### src/rtl/alu_pkg.sv
// Shared ALU definitions: ALUOp encodings, operand bundle layout and the legal-op check.
package alu_pkg;

  localparam int unsigned ALU_DATA_W = 32;
  localparam int unsigned ALU_OP_W   = 3;
  localparam int unsigned ALU_TAG_W  = 5;

  localparam logic [ALU_OP_W-1:0] ALU_ADD = 3'b000;
  localparam logic [ALU_OP_W-1:0] ALU_SUB = 3'b001;
  localparam logic [ALU_OP_W-1:0] ALU_AND = 3'b010;
  localparam logic [ALU_OP_W-1:0] ALU_OR  = 3'b011;
  localparam logic [ALU_OP_W-1:0] ALU_SRL = 3'b100;
  localparam logic [ALU_OP_W-1:0] ALU_SRA = 3'b101;

  typedef struct packed {
    logic [ALU_DATA_W-1:0] a;
    logic [ALU_DATA_W-1:0] b;
    logic [ALU_OP_W-1:0]   op;
    logic [ALU_TAG_W-1:0]  tag;
  } alu_bundle_t;

  // True for the encodings ALU_ADD through ALU_SRA.
  function automatic logic alu_op_legal(input logic [ALU_OP_W-1:0] op);
    return op <= ALU_SRA;
  endfunction

endpackage

### src/rtl/alu_issue_queue_if.sv
// Decode-side, ALU-side and writeback-side signals of the ALU issue queue.
interface alu_issue_queue_if
  import alu_pkg::*;
#(
  parameter int unsigned TAG_W = ALU_TAG_W
);
  logic                  in_valid;
  logic                  in_ready;
  logic [ALU_DATA_W-1:0] in_a;
  logic [ALU_DATA_W-1:0] in_b;
  logic [ALU_OP_W-1:0]   in_op;
  logic [TAG_W-1:0]      in_tag;

  logic [ALU_DATA_W-1:0] alu_a;
  logic [ALU_DATA_W-1:0] alu_b;
  logic [ALU_OP_W-1:0]   alu_op;
  logic [ALU_DATA_W-1:0] alu_c;

  logic                  out_valid;
  logic                  out_ready;
  logic [ALU_DATA_W-1:0] out_c;
  logic [TAG_W-1:0]      out_tag;
  logic                  out_err;

  modport slave (
    input  in_valid, in_a, in_b, in_op, in_tag, alu_c, out_ready,
    output in_ready, alu_a, alu_b, alu_op, out_valid, out_c, out_tag, out_err
  );

  modport master (
    output in_valid, in_a, in_b, in_op, in_tag, alu_c, out_ready,
    input  in_ready, alu_a, alu_b, alu_op, out_valid, out_c, out_tag, out_err
  );
endinterface

### src/rtl/alu_issue_fifo.sv
// In-order bundle storage with wrap-around pointers; head is read straight from storage.
module alu_issue_fifo #(
  parameter int unsigned DEPTH = 4,
  parameter int unsigned W     = 8
) (
  input  logic         clk,
  input  logic         rst_n,
  input  logic         push,
  input  logic         pop,
  input  logic [W-1:0] wdata,
  output logic [W-1:0] rdata,
  output logic         full,
  output logic         empty
);
  localparam int unsigned PTR_W = $clog2(DEPTH);
  localparam int unsigned CNT_W = PTR_W + 1;

  logic [W-1:0]     mem [DEPTH];
  logic [PTR_W-1:0] wptr;
  logic [PTR_W-1:0] rptr;
  logic [CNT_W-1:0] count;

  // DEPTH is a power of two, so pointer overflow is the wrap.
  always_ff @(posedge clk or negedge rst_n) begin
    if (!rst_n) begin
      for (int i = 0; i < int'(DEPTH); i++) mem[i] <= '0;
      wptr  <= '0;
      rptr  <= '0;
      count <= '0;
    end else begin
      if (push) begin
        mem[wptr] <= wdata;
        wptr      <= wptr + PTR_W'(1);
      end
      if (pop) rptr <= rptr + PTR_W'(1);
      if (push && !pop)      count <= count + CNT_W'(1);
      else if (pop && !push) count <= count - CNT_W'(1);
    end
  end

  assign rdata = mem[rptr];
  assign full  = (count == CNT_W'(DEPTH));
  assign empty = (count == '0);

endmodule

### src/rtl/alu_issue_queue.sv
// Issue stage in front of the execute ALU: queues bundles, feeds the ALU from the head and
// registers the result for writeback. Optional empty-queue bypass: ALU_ISSUE_BYPASS_EN.
module alu_issue_queue
  import alu_pkg::*;
#(
  parameter int unsigned DEPTH = 4,
  parameter int unsigned TAG_W = ALU_TAG_W
) (
  input logic              clk,
  input logic              rst_n,
  alu_issue_queue_if.slave bus
);
  localparam int unsigned W = 2 * ALU_DATA_W + ALU_OP_W + TAG_W;

  logic [W-1:0]          in_word;
  logic [W-1:0]          head_word;
  logic [W-1:0]          last_word;
  logic [W-1:0]          sel_word;
  logic [ALU_DATA_W-1:0] sel_a;
  logic [ALU_DATA_W-1:0] sel_b;
  logic [ALU_OP_W-1:0]   sel_op;
  logic [TAG_W-1:0]      sel_tag;
  logic                  full;
  logic                  empty;
  logic                  free;
  logic                  bypass;
  logic                  push;
  logic                  pop;
  logic                  issue;

  logic                  out_valid_q;
  logic [ALU_DATA_W-1:0] out_c_q;
  logic [TAG_W-1:0]      out_tag_q;
  logic                  out_err_q;

  assign in_word = {bus.in_a, bus.in_b, bus.in_op, bus.in_tag};
  assign free    = !out_valid_q || bus.out_ready;

`ifdef ALU_ISSUE_BYPASS_EN
  assign bypass = empty && bus.in_valid && free;
`else
  assign bypass = 1'b0;
`endif

  // A bypassed bundle goes straight to the result register and never occupies a slot.
  assign push  = bus.in_valid && !full && !bypass;
  assign pop   = !empty && free;
  assign issue = pop || bypass;

  alu_issue_fifo #(
    .DEPTH (DEPTH),
    .W     (W)
  ) u_fifo (
    .clk   (clk),
    .rst_n (rst_n),
    .push  (push),
    .pop   (pop),
    .wdata (in_word),
    .rdata (head_word),
    .full  (full),
    .empty (empty)
  );

  // ALU operand source: bypassed input, queue head, or the last issued bundle when idle.
  always_comb begin
    sel_word = last_word;
    if (bypass)      sel_word = in_word;
    else if (!empty) sel_word = head_word;
  end

  assign {sel_a, sel_b, sel_op, sel_tag} = sel_word;

  // Result register; illegal ops still retire, with a zero result and the error flag.
  always_ff @(posedge clk or negedge rst_n) begin
    if (!rst_n) begin
      out_valid_q <= 1'b0;
      out_c_q     <= '0;
      out_tag_q   <= '0;
      out_err_q   <= 1'b0;
      last_word   <= '0;
    end else if (issue) begin
      out_valid_q <= 1'b1;
      out_c_q     <= alu_op_legal(sel_op) ? bus.alu_c : '0;
      out_tag_q   <= sel_tag;
      out_err_q   <= !alu_op_legal(sel_op);
      last_word   <= sel_word;
    end else if (bus.out_ready) begin
      out_valid_q <= 1'b0;
    end
  end

  assign bus.in_ready  = !full;
  assign bus.alu_a     = sel_a;
  assign bus.alu_b     = sel_b;
  assign bus.alu_op    = sel_op;
  assign bus.out_valid = out_valid_q;
  assign bus.out_c     = out_c_q;
  assign bus.out_tag   = out_tag_q;
  assign bus.out_err   = out_err_q;

endmodule

### src/flat_wrapper.sv
// flat-port wrapper written by rule: the top's interface ports become plain ports
module alu_issue_queue_flat import alu_pkg::*;
#(
  parameter int unsigned DEPTH = 4,
  parameter int unsigned TAG_W = ALU_TAG_W
)
  (clk, rst_n, bus_in_valid, bus_in_a, bus_in_b, bus_in_op, bus_in_tag, bus_alu_c, bus_out_ready, bus_in_ready, bus_alu_a, bus_alu_b, bus_alu_op, bus_out_valid, bus_out_c, bus_out_tag, bus_out_err);
  alu_issue_queue_if #(.TAG_W(TAG_W)) bus_i ();
  input logic clk;
  input logic rst_n;
  input wire logic [$bits(bus_i.in_valid)-1:0] bus_in_valid;
  input wire logic [$bits(bus_i.in_a)-1:0] bus_in_a;
  input wire logic [$bits(bus_i.in_b)-1:0] bus_in_b;
  input wire logic [$bits(bus_i.in_op)-1:0] bus_in_op;
  input wire logic [$bits(bus_i.in_tag)-1:0] bus_in_tag;
  input wire logic [$bits(bus_i.alu_c)-1:0] bus_alu_c;
  input wire logic [$bits(bus_i.out_ready)-1:0] bus_out_ready;
  output wire logic [$bits(bus_i.in_ready)-1:0] bus_in_ready;
  output wire logic [$bits(bus_i.alu_a)-1:0] bus_alu_a;
  output wire logic [$bits(bus_i.alu_b)-1:0] bus_alu_b;
  output wire logic [$bits(bus_i.alu_op)-1:0] bus_alu_op;
  output wire logic [$bits(bus_i.out_valid)-1:0] bus_out_valid;
  output wire logic [$bits(bus_i.out_c)-1:0] bus_out_c;
  output wire logic [$bits(bus_i.out_tag)-1:0] bus_out_tag;
  output wire logic [$bits(bus_i.out_err)-1:0] bus_out_err;
  assign bus_i.in_valid = bus_in_valid;
  assign bus_i.in_a = bus_in_a;
  assign bus_i.in_b = bus_in_b;
  assign bus_i.in_op = bus_in_op;
  assign bus_i.in_tag = bus_in_tag;
  assign bus_i.alu_c = bus_alu_c;
  assign bus_i.out_ready = bus_out_ready;
  assign bus_in_ready = bus_i.in_ready;
  assign bus_alu_a = bus_i.alu_a;
  assign bus_alu_b = bus_i.alu_b;
  assign bus_alu_op = bus_i.alu_op;
  assign bus_out_valid = bus_i.out_valid;
  assign bus_out_c = bus_i.out_c;
  assign bus_out_tag = bus_i.out_tag;
  assign bus_out_err = bus_i.out_err;
  alu_issue_queue #(.DEPTH(DEPTH), .TAG_W(TAG_W)) u_core (.clk(clk), .rst_n(rst_n), .bus(bus_i));
endmodule
### config.mk
export PLATFORM = ihp-sg13g2
export DESIGN_NAME = alu_issue_queue_flat
export DESIGN_NICKNAME = d
export VERILOG_FILES = /design/src/rtl/alu_pkg.sv /design/src/rtl/alu_issue_queue_if.sv /design/src/rtl/alu_issue_fifo.sv /design/src/rtl/alu_issue_queue.sv /design/src/flat_wrapper.sv
export SDC_FILE = /design/constraint.sdc
export NUM_CORES = 1
export LEC_CHECK = 0
export ABC_AREA = 0
export ABC_CLOCK_PERIOD_IN_PS = 2200
export BUFFER_PORTS_ARGS = -buffer_cell sg13g2_buf_1
export CORE_ASPECT_RATIO = 0.75
export CORE_MARGIN = 22
export CORE_UTILIZATION = 63
export DETAILED_ROUTE_END_ITERATION = 7
export PLACE_DENSITY = 0.88
export SYNTH_ARGS = -nofsm -noshare
export SYNTH_HDL_FRONTEND = slang
export SYNTH_HIERARCHICAL = 1
export SYNTH_SLANG_ARGS = --single-unit
### constraint.sdc
create_clock -name clk -period 2.2 [get_ports clk]
set_input_delay 0.44 -clock clk [delete_from_list [all_inputs] [get_ports clk]]
set_output_delay 0.44 -clock clk [all_outputs]
set_load 0.005 [all_outputs]
# Word-level counts from Yosys, hierarchy flattened

Cells that the tools add are included.

Output and inout port bits: 107
Memories kept: 0
Register bits after elaboration: 406
Bits in latches: 0
Logic and storage cells: 50
RAM bits: 0
Bits in read-only memories: 0

Bitwise logic cells: 2
$mul: 0
$lt $le $gt $ge: 4
Equality and inequality tests: 1
Shift-type cells: 0
Muxes and demuxes: 12
Reduce and logical (&&, ||, !) cells: 15
Add/sub/neg operators: 4
Divide/modulo/power cells: 0

Operators with widths:

| kind                  | number |
|---|---|
| $bwmux W288           | 1 |
| $mux W72              | 4 |
| $bmux W72 S2          | 1 |
| $demux W72 S2         | 1 |
| $mux W32              | 1 |
| $ge A3 B3 Y1 const B  | 2 |
| $logic_not A1 Y1      | 6 |
| $mux W3               | 2 |
| $not A2 Y3            | 2 |
| $logic_and A1 B1 Y1   | 5 |
| $add A2 B1 Y2 const B | 2 |
| $reduce_bool A2 Y1    | 2 |
| $add A3 B1 Y3 const B | 1 |
| $eq A3 B3 Y1 const B  | 1 |
| $le A3 B3 Y1 const B  | 1 |
| $logic_not A3 Y1      | 1 |
| $lt A3 B1 Y1 const B  | 1 |
| $sub A3 B1 Y3 const B | 1 |
| $mux W1               | 2 |
| $logic_or A1 B1 Y1    | 1 |

# Logic depth before layout (Yosys ltp)

Gate-level depths: netlist (run 1).

Depth after elaboration: 7
Gate-level depth with buffers: 9

# Modules after synthesis

The synthesis (run 1) kept the hierarchy.

By module, submodules not included:

| module          | seq. area each (um^2) | cells an instance | area an instance (um^2) | instances |
|---|---|---|---|---|
| alu_issue_fifo  | 14,451.7              | 728               | 24,358.3                | 1 |
| alu_issue_queue | 5,192.8               | 385               | 9,248.0                 | 1 |

# Worst setup path before layout (run 1)

No wires, ideal clock.

Kind: input-to-reg
Start point: in bus_out_ready
End point: reg u_core.u_fifo.count[1]
Setup time: 0.123 ns
Data arrival time: 1.229 ns
Slack: 0.847 ns
Path buffers: 3
Stages: 9
Cell sequence: nor2b_2 > buf_8 > or2_2 > buf_16 > inv_16 > buf_16 > nor2b_1 > mux2_1 > xor2_1

Cells in the longest elaborated chain, start to end: 5
Elaborated cells between the ends (all ways): 7
Classes of those cells: mux: 1; reduce/logical: 6

RTL lines:

| item                                                 | RTL line              | text |
|---|---|---|
| start, declared                                      | flat_wrapper.sv:17    | `input wire logic [$bits(bus_i.out_ready)-1:0] bus_out_ready;` |
| $logic_or A1 B1 Y1 (*)                               | alu_issue_queue.sv:37 | `assign free = !out_valid_q \|\| bus.out_ready;` |
| $logic_and A1 B1 Y1 (*)                              | alu_issue_queue.sv:47 | `assign pop = !empty && free;` |
| net u_core.issue                                     | alu_issue_queue.sv:29 | `logic issue;` |
| $logic_not A1 Y1                                     | alu_issue_fifo.sv:36  | `if (push && !pop) count <= count + CNT_W'(1);` |
| $logic_and A1 B1 Y1                                  | alu_issue_fifo.sv:36  |  |
| $mux W3 / $reduce_bool A2 Y1 (equally long branches) | -                     |  |
| end signal, assigned                                 | alu_issue_fifo.sv:36  |  |
| end signal, assigned                                 | alu_issue_fifo.sv:37  | `else if (pop && !push) count <= count - CNT_W'(1);` |
| end, declared                                        | alu_issue_fifo.sv:21  | `logic [CNT_W-1:0] count;` |

The timed path passes the listed nets; every way through them passes the cells marked *.
A chain may end at the register's enable or synchronous reset.

# Final worst setup path (run 1)

Start point: reg u_core.u_fifo.rptr[0]
End point: out bus_alu_b[28]

Cells in the longest elaborated chain, start to end: 5

RTL lines:

| item                                         | RTL line              | text |
|---|---|---|
| start, declared                              | alu_issue_fifo.sv:20  | `logic [PTR_W-1:0] rptr;` |
| start signal, assigned                       | alu_issue_fifo.sv:35  | `if (pop) rptr <= rptr + PTR_W'(1);` |
| $not A2 Y3 (not written as such)             | alu_issue_fifo.sv:41  | `assign rdata = mem[rptr];` |
| $bmux W72 S2                                 | alu_issue_fifo.sv:41  |  |
| $mux W72 (not written as such) (2 in series) | alu_issue_fifo.sv:41  |  |
| net u_core.head_word[36]                     | alu_issue_queue.sv:16 | `logic [W-1:0] head_word;` |
| $mux W72                                     | alu_issue_queue.sv:68 | `else if (!empty) sel_word = head_word;` |
| end, declared                                | flat_wrapper.sv:20    | `output wire logic [$bits(bus_i.alu_b)-1:0] bus_alu_b;` |

The timed path passes the listed nets, and every way through them passes these cells. The select of a mux whose other input is x is not followed.

==> run metrics, run 1 <==
status=completed; vias=10,423; total power=32.10 mW; final hold vios=0; Max Clk Rate=487.6 MHz; PortBufs=214; Pint=24.84 mW; vias in the first global route=11,669; TAP cells=0; Sinks on Clock Net=401; fin crit period=2051 ps; initial antenna violation count=0; all-layer global routing usage=10.03%; routed wl Metal3=26,680 um; CTS tree=done; synth top area cells=dfrbpq_1 (58%), mux2_1 (23%), mux4_1 (8.2%); Switching Fraction=22.60%; most frequent cells in the layout=mux2_1 (428), dfrbpq_1 (401), buf_1 (359); antenna viol nets, final=0; H-tree Lvls=3; crit path buf inv count=3; worst-path cell chain=buf_2, buf_2, mux4_1, mux2_1, buf_1; Clock Power Share=19.1%; Initial Util=64.18%; cts hold-fix bufs=0; WL/cell=38.93 um; Setup CP Type=register to output pin; # rows=52; FILL cells=1,936; class of the worst hold path=input pin to register; Final nets=1,617; post-layout util=71.52%; drt drc=0; main combinational cell family by area after synthesis=multiplexers; Slew @ Worst Pin=413.5 ps; YS warnings=5; GP Congestion=0.5896; Clock Tree Root=buf_8; largest fanout on the critical path=7; Skew-Pair Late Insertion Delay=340 ps; XOR/XNOR Fraction of Synth Area=0.3023%; simple-gate area share of the yosys netlist=1.215%; via density per instance=6.884; first-pass GRT wire length=89,140 um; RSZ-0062 raised after global routing=false; final setup fails=0; wire length on Metal4=508 um; CP Data Arrival Time=1610 ps; combinational power share=29.9%; pwr/cell area=857.0 nW/um^2; CP most frequent cell=buf_2; I/O pins=215; most common cell after layout, fill and taps aside=mux2_1; max-fanout violation count=0; TritonCTS Buffers=60; sw power=7.253 mW; die height=244.0 um; Final Cycle Share=93.22%; sequential fraction of the synthesis area=58.45%; Pre-antenna DRT Iters=4; Area Overhead vs Synth=11.44%; register share of total power=51.0%; Max-cap violations=0; Mapped Avg Cell Area=30.19 um^2; max incr delay on CP=300 ps; Clock Tree Buf Depth=3; Total Wirelength=58,940 um; largest net degree at the start of global routing=9; synth unique cells=28; Seq cells post-synth=401; P_leak=1278 nW; CTS clock-pin slew for the worst setup and hold paths=30 ps; largest delay contributor family on the critical path=buffers and inverters; post-synth top area cell=dfrbpq_1; Critical Path RT=1760 ps; Post-Syn Nets=1,221; die area=75,810 um^2; clk_skew=6.933 ps; post-synth top area share=58.45%; worst vdd ir=0.009806 V; Metal2 wire length=31,730 um; Cell Area, Synth=33,610 um^2; crit start category=register; Slew headroom=83.51%; Compound-Gate Fraction of Synth Area=1.814%; 1st-iter DRT viols=380; Post-DP HPWL=44,120 um; mux cell area share after synthesis=31.27%; Diodes inserted=0; pins over their slew limit=0; Total Neg Setup Slack=0 ps; Worst setup EP type=output pin; core area=52,360 um^2; Syn Inst Count=1,113; total global routing overflow=0; chip width=310.7 um; share of cells above drive strength 1=8.851%; CP max stage cell=dfrbpq_1
power by group through the flow:
stage / logic, mW / clock network, mW / registers [mW]
2_1_floorplan: 7.80 / 0 / 15.9
3_3_place_gp: 9.40 / 0 / 16.2
3_5_place_dp: 9.60 / 0 / 16.4
4_1_cts: 9.71 / 6.13 / 16.4
5_1_grt: 10.4 / 6.38 / 16.6
6_report: 9.60 / 6.13 / 16.4
cell type report:
| class | count | area, um^2 | share of cell area (%) |
|---|---|---|---|
| flip-flops and latches | 401 | 19640 | 52.45 |
| multi-input cells | 624 | 11640 | 31.07 |
| repair buffers | 419 | 3317 | 8.856 |
| inverters | 3 | 50.80 | 0.1357 |
| clock inverters | 1 | 5.443 | 0.01453 |
| clock buffers | 66 | 2798 | 7.471 |
timing repair:
action | 4_1_cts | 5_1_grt
resized for setup | 0 | 2
endpoints found under the setup margin | 0 | 19
hold endpoints to repair | 0 | 0
setup buffers | 0 | 0
cells in the mapped netlist:
cell type and count:
mux2_1 428, buf_16 37, nor2_2 1, buf_2 17, nor3_1 1, nor2_1 2
inv_4 1, nand2_2 1, and2_1 2, inv_1 1, buf_4 4, nor2b_1 3
xnor2_1 4, o21ai_1 66, nor3_2 1, inv_16 1, nand2b_1 1, nand2_1 34
or2_2 1, nor2b_2 1, buf_8 12, dfrbpq_1 401, mux4_1 72, xor2_1 3
buf_1 15, nand3_1 1, a22oi_1 1, nand3b_1 1
routing by layer:
metal   share of wire [%]  GRT usage [%]  vias to the layer above
Metal1                  -              -                     5303
Metal2                 54          24.71                     5010
Metal3                 45          16.29                      106
Metal4               0.86        0.06911                        4
Metal5              0.032              0                        -
cells by family after synthesis:
group	after synthesis
flip-flops	401
AND/OR/NAND/NOR	50
XOR/XNOR	7
buffers and inverters	88
AO/OA/AOI/OAI	67
multiplexers	500
stage by stage:
stage | setup WS (ps) | cell area, um^2 | std cells | hold slack, ps
6_report | 149.1 | 37450 | 1514 | 270.4
5_1_grt | 24.30 | 37450 | 1514 | 230.1
4_1_cts | 1.323 | 37440 | 1514 | 226.4
3_5_place_dp | 350.5 | 34640 | 1447 | 282.6
3_3_place_gp | 362.8 | 34640 | 1447 | 276.2
2_1_floorplan | 847.1 | 33610 | 1113 | 269.3
path summary, 6_finish.rpt:
path / to / slack [ps] / from / depth (start not counted)
max: bus_alu_b[28] / 150 / u_core/u_fifo/rptr[0] / 5
min: u_core/bus.out_c[15] / 270 / bus_alu_c[15] / 3
max reg2reg: u_core/bus.out_c[5] / 490 / u_core/u_fifo/count[0] / 8
min reg2reg: u_core/bus.out_c[23] / 290 / u_core/bus.out_c[23] / 2
max in group asynchronous: u_core/last_word[13] / 1000 / rst_n / 4
min in group asynchronous: u_core/last_word[22] / 640 / rst_n / 2
worst register-to-register path, stage by stage (launching register included):
cell	delay, ps
dfrbpq_1	220
nor3_2	170
buf_2	200
buf_2	190
buf_1	160
buf_1	200
buf_1	220
o21ai_1	130
o21ai_1	70
flip-flops by register name (all words and copies together) (netlist names):
name                  cells
u_core/u_fifo/count       3
u_core/u_fifo/mem       288
u_core/u_fifo/wptr        2
u_core/bus.out_err        1
u_core/bus.out_c         32
u_core/u_fifo/rptr        2
u_core/last_word         72
u_core/bus.out_valid      1
Power figures use the tool's default switching activity.
==> run 2: changes to the inputs <==
- ABC_CLOCK_PERIOD_IN_PS: 2200 -> 2100
- CORE_UTILIZATION: 63 -> 58
- PLACE_DENSITY: 0.88 -> 0.82
- clock period: 2.2 -> 2.1 ns (I/O delays scaled with it)
==> run 2 against run 1 <==
Total power rose by 5.4%; register-to-register slack got worse by 190 ps; via count fell by 0.76%; non-clock buffer count did not move; first-iteration DRC count fell by 3.2%; count of clock-buffer cells in the layout did not move; critical path type unchanged; largest cell class unchanged.
==> run metrics, run 2 (synthesis gave the netlist of run 1 again) <==
WP depth=5; Total Wirelength=57,600 um; FILL cells=2,283; 1st-iter DRT viols=368; via density per instance=6.832; final hold vios=0; class of the worst hold path=register to register; all-layer global routing usage=9.074%; WL/cell=38.05 um; cts hold-fix bufs=0; Slew @ Worst Pin=347.5 ps; core area=56,630 um^2; max incr delay on CP=310 ps; TAP cells=0; WHS=289.6 ps; total power=33.84 mW; Post-Layout Cell Count=1,514; largest net degree at the start of global routing=9; CP Data Arrival Time=1520 ps; die height=252.5 um; Diodes inserted=0; Max-cap violations=0; register share of total power=50.5%; sw power=7.475 mW; max-fanout violation count=0; GP Congestion=0.5633; Final nets=1,617; H-tree Lvls=3; crit start category=register; combinational power share=29.5%; largest delay contributor family on the critical path=buffers and inverters; most common cell after layout, fill and taps aside=mux2_1; Max Clk Rate=515.0 MHz; crit path buf inv count=3; most frequent cells in the layout=mux2_1 (428), dfrbpq_1 (401), buf_1 (358); largest fanout on the critical path=8; max reg flops=288; total global routing overflow=0; TritonCTS Buffers=60; post-CTS setup buffers=0; PortBufs=214; Initial Util=59.34%; Area Overhead vs Synth=12.26%; share of cells above drive strength 1=8.851%; Worst Reg2Reg Path Length in Cells=8; Total Neg Setup Slack=0 ps; Setup CP Type=register to output pin; drt drc=0; antenna viol nets, final=0; worst-path cell chain=buf_4, buf_4, mux4_1, mux2_1, buf_1; Post-DP HPWL=43,700 um; worst vdd ir=0.01800 V; Worst setup EP type=output pin; initial antenna violation count=0; CTS tree=done; die area=81,280 um^2; Critical Path RT=1680 ps; first-pass GRT wire length=87,360 um; I/O pins=215; Pre-antenna DRT Iters=4; clk_skew=7.796 ps; CTS clock-pin slew for the worst setup and hold paths=20 ps; pwr/cell area=896.9 nW/um^2; CP max stage cell=dfrbpq_1; status=completed; RSZ-0062 raised after global routing=false; Switching Fraction=22.09%; WHS Path Cells=2; Final Cycle Share=92.46%; Clock Power Share=20.0%; Place WS=208.3 ps; CP most frequent cell=buf_4; Clock Tree Buf Depth=3; P_leak=1528 nW; worst setup margin=158.4 ps; fin crit period=1942 ps; post-cts resize count=0; vias=10,344; pins over their slew limit=0; Skew-Pair Late Insertion Delay=280 ps; area post-placement=34,720 um^2; Slew headroom=86.14%; # placed instances=1,447; Sinks on Clock Net=401; vias in the first global route=11,725; # rows=54; chip width=322.0 um; Pint=26.36 mW; Top reg by flops=u_core/u_fifo/mem; post-layout util=66.62%; Clock Tree Root=buf_16; final setup fails=0; final instance area=37,730 um^2
-- run 2: power groups by stage --
stage / clock network, mW / logic, mW / registers, mW
floorplan: 0 / 8.17 / 16.6
global route: 7.07 / 10.8 / 17.4
finish: 6.78 / 9.97 / 17.1
detailed placement: 0 / 10.0 / 17.1
global placement: 0 / 9.86 / 17.0
CTS: 6.83 / 10.1 / 17.1
-- run 2: worst reg2reg max path, stage by stage (launching register included) --
cell and delay (ps):
dfrbpq_1 220, nor2_1 80, and2_1 90, nor2b_1 220, buf_1 170, nand3_1 240
buf_2 220, buf_1 240, mux2_1 190
-- run 2: cell type report --
class                      instances  area [um^2]  area share [%]
clock buffer                      66         2994           7.936
sequential                       401        19640           52.07
inverter                           3        50.80          0.1347
clock inverter                     1        5.443         0.01443
timing repair buffer             419         3402           9.018
multi-input combinational        624        11630           30.82
-- run 2: metal layers --
layer / wire length [um] / track usage [%]
Metal2: 29610 / 20.92
Metal3: 27660 / 15.82
Metal4: 324 / 0
Metal5: 0 / 0
-- run 2: worst paths after layout --
path,startpoint,end,slack (ps)
max,u_core/u_fifo/rptr[0],bus_alu_a[12],160
min reg2reg,u_core/bus.out_c[28],u_core/bus.out_c[28],290
min,u_core/bus.out_c[28],u_core/bus.out_c[28],290
min in group asynchronous,rst_n,u_core/u_fifo/mem[120],720
max in group asynchronous,rst_n,u_core/u_fifo/mem[122],920
max reg2reg,u_core/u_fifo/count[0],u_core/u_fifo/mem[59],300
==> run 3: changes to the inputs <==
==> constraint.sdc (replaced) <==
create_clock -name clk -period 2.1 [get_ports clk]
set_input_delay 0.315 -clock clk [delete_from_list [all_inputs] [get_ports clk]]
set_output_delay 0.315 -clock clk [all_outputs]
set_load 0.005 [all_outputs]
==> run 3 against run 2 <==
Combinational power about the same; worst setup slack better by 8.2 ps; via count up 0.72%; count of clock-buffer cells in the layout unchanged; register-to-register slack better by 30 ps; clock skew down 1.1 ps; highest routed layer unchanged; largest power group unchanged; first-iteration DRC count up 9.5%; critical path depth unchanged; cell area down 0.12%.
==> run metrics, run 3 (synthesis gave the netlist of run 1 again) <==
Initial Util=59.34%; Max-cap violations=0; crit start category=register; Setup CP Type=register to output pin; post-CTS setup buffers=0; vias in the first global route=11,863; clk_skew=6.673 ps; status=completed; I/O pins=215; H-tree Lvls=3; all-layer global routing usage=9.391%; Place WS=344.7 ps; pins over their slew limit=0; post-cts resize count=0; largest fanout on the critical path=8; first-pass GRT wire length=90,420 um; class of the worst hold path=input pin to register; RSZ-0062 raised after global routing=false; chip width=322.0 um; Area Overhead vs Synth=12.12%; Final Cycle Share=92.07%; max-fanout violation count=0; Metal2 wire length=30,790 um; vias=10,418; Skew-Pair Late Insertion Delay=280 ps; largest net degree at the start of global routing=9; 1st-iter DRT viols=403; routed wl Metal3=28,420 um; initial antenna violation count=0; Total Wirelength=59,640 um; Final nets=1,617; WL/cell=39.39 um; pwr/cell area=902.1 nW/um^2; max reg flops=288; core area=56,630 um^2; Total Neg Setup Slack=0 ps; Pre-antenna DRT Iters=4; post-layout util=66.54%; Post-DP HPWL=45,110 um; die height=252.5 um; CP Data Arrival Time=1620 ps; die area=81,280 um^2; Top reg by flops=u_core/u_fifo/mem; Max Clk Rate=517.2 MHz; most frequent cells in the layout=mux2_1 (428), dfrbpq_1 (401), buf_1 (368); drt drc=0; Diodes inserted=0; fin crit period=1933 ps; total power=33.99 mW; share of cells above drive strength 1=8.190%; worst setup margin=166.6 ps; final setup fails=0; GP Congestion=0.5642; via density per instance=6.881; cts hold-fix bufs=0; TritonCTS Buffers=60; total global routing overflow=0; Sinks on Clock Net=401; wire length on Metal4=434 um; most common cell after layout, fill and taps aside=mux2_1; Slew headroom=83.91%; # rows=54; Slew @ Worst Pin=403.4 ps; worst vdd ir=0.01274 V; CTS clock-pin slew for the worst setup and hold paths=20 ps; PortBufs=214; final hold vios=0; antenna viol nets, final=0; TAP cells=0; Clock Tree Buf Depth=3; CTS tree=done; Critical Path RT=1780 ps; Clock Tree Root=buf_16; Worst setup EP type=output pin; P_leak=1524 nW
## run 3: changes by cell type in the layout (fill, tap and decap cells not counted)
cell | previous run | this run
buf_2 | 35 | 30
buf_1 | 358 | 368
buf_4 | 14 | 9
## run 3: stage by stage
stage	area, um^2	hold slack, ps	std cells
floorplan	33610	269.3	1113
detailed placement	34680	283.0	1447
global route	37680	150.9	1514
global placement	34680	277.2	1447
CTS	37680	155.6	1514
finish	37680	198.4	1514
## run 3: worst max-delay path, cell delays in order, from the launching register on
cell and delay [ps]:
dfrbpq_1 330, buf_2 230, buf_2 250, mux4_1 330
mux2_1 130, buf_1 80
## run 3: final cells by class
class | count | area [um^2]
fill | 2323 | 18950
clock buffer | 66 | 2994
sequential | 401 | 19640
inverter | 3 | 50.80
clock inverter | 1 | 5.443
multi-input combinational | 624 | 11630
timing repair buffer | 419 | 3357
## run 3: final timing paths
path                            slack (ps)                   start                      to  cells past startpoint
worst min register to register         290    u_core/bus.out_c[27]    u_core/bus.out_c[27]                      2
worst min-delay path                   200           bus_alu_c[27]    u_core/bus.out_c[27]                      3
min in group asynchronous              510                   rst_n   u_core/u_fifo/mem[87]                      2
worst max-delay path                   170   u_core/u_fifo/rptr[0]           bus_alu_b[19]                      5
max in group asynchronous             1030                   rst_n  u_core/u_fifo/mem[144]                      4
worst max register to register         330  u_core/u_fifo/count[0]  u_core/u_fifo/mem[197]                      8
## run 3: report_power, final
part / switching, mW / internal, mW
Combinational: 4.00 / 6.09
Clock: 2.23 / 4.56
Sequential: 1.37 / 15.7
Total: 7.61 / 26.4
## run 3: per-layer routing
metal | global-route usage (%) | vias up | share of wire, %
Metal1 | - | 5312 | -
Metal2 | 21.79 | 5024 | 52
Metal3 | 16.20 | 82 | 48
Metal4 | 0.07256 | 0 | 0.73
Metal5 | 0 | - | 0
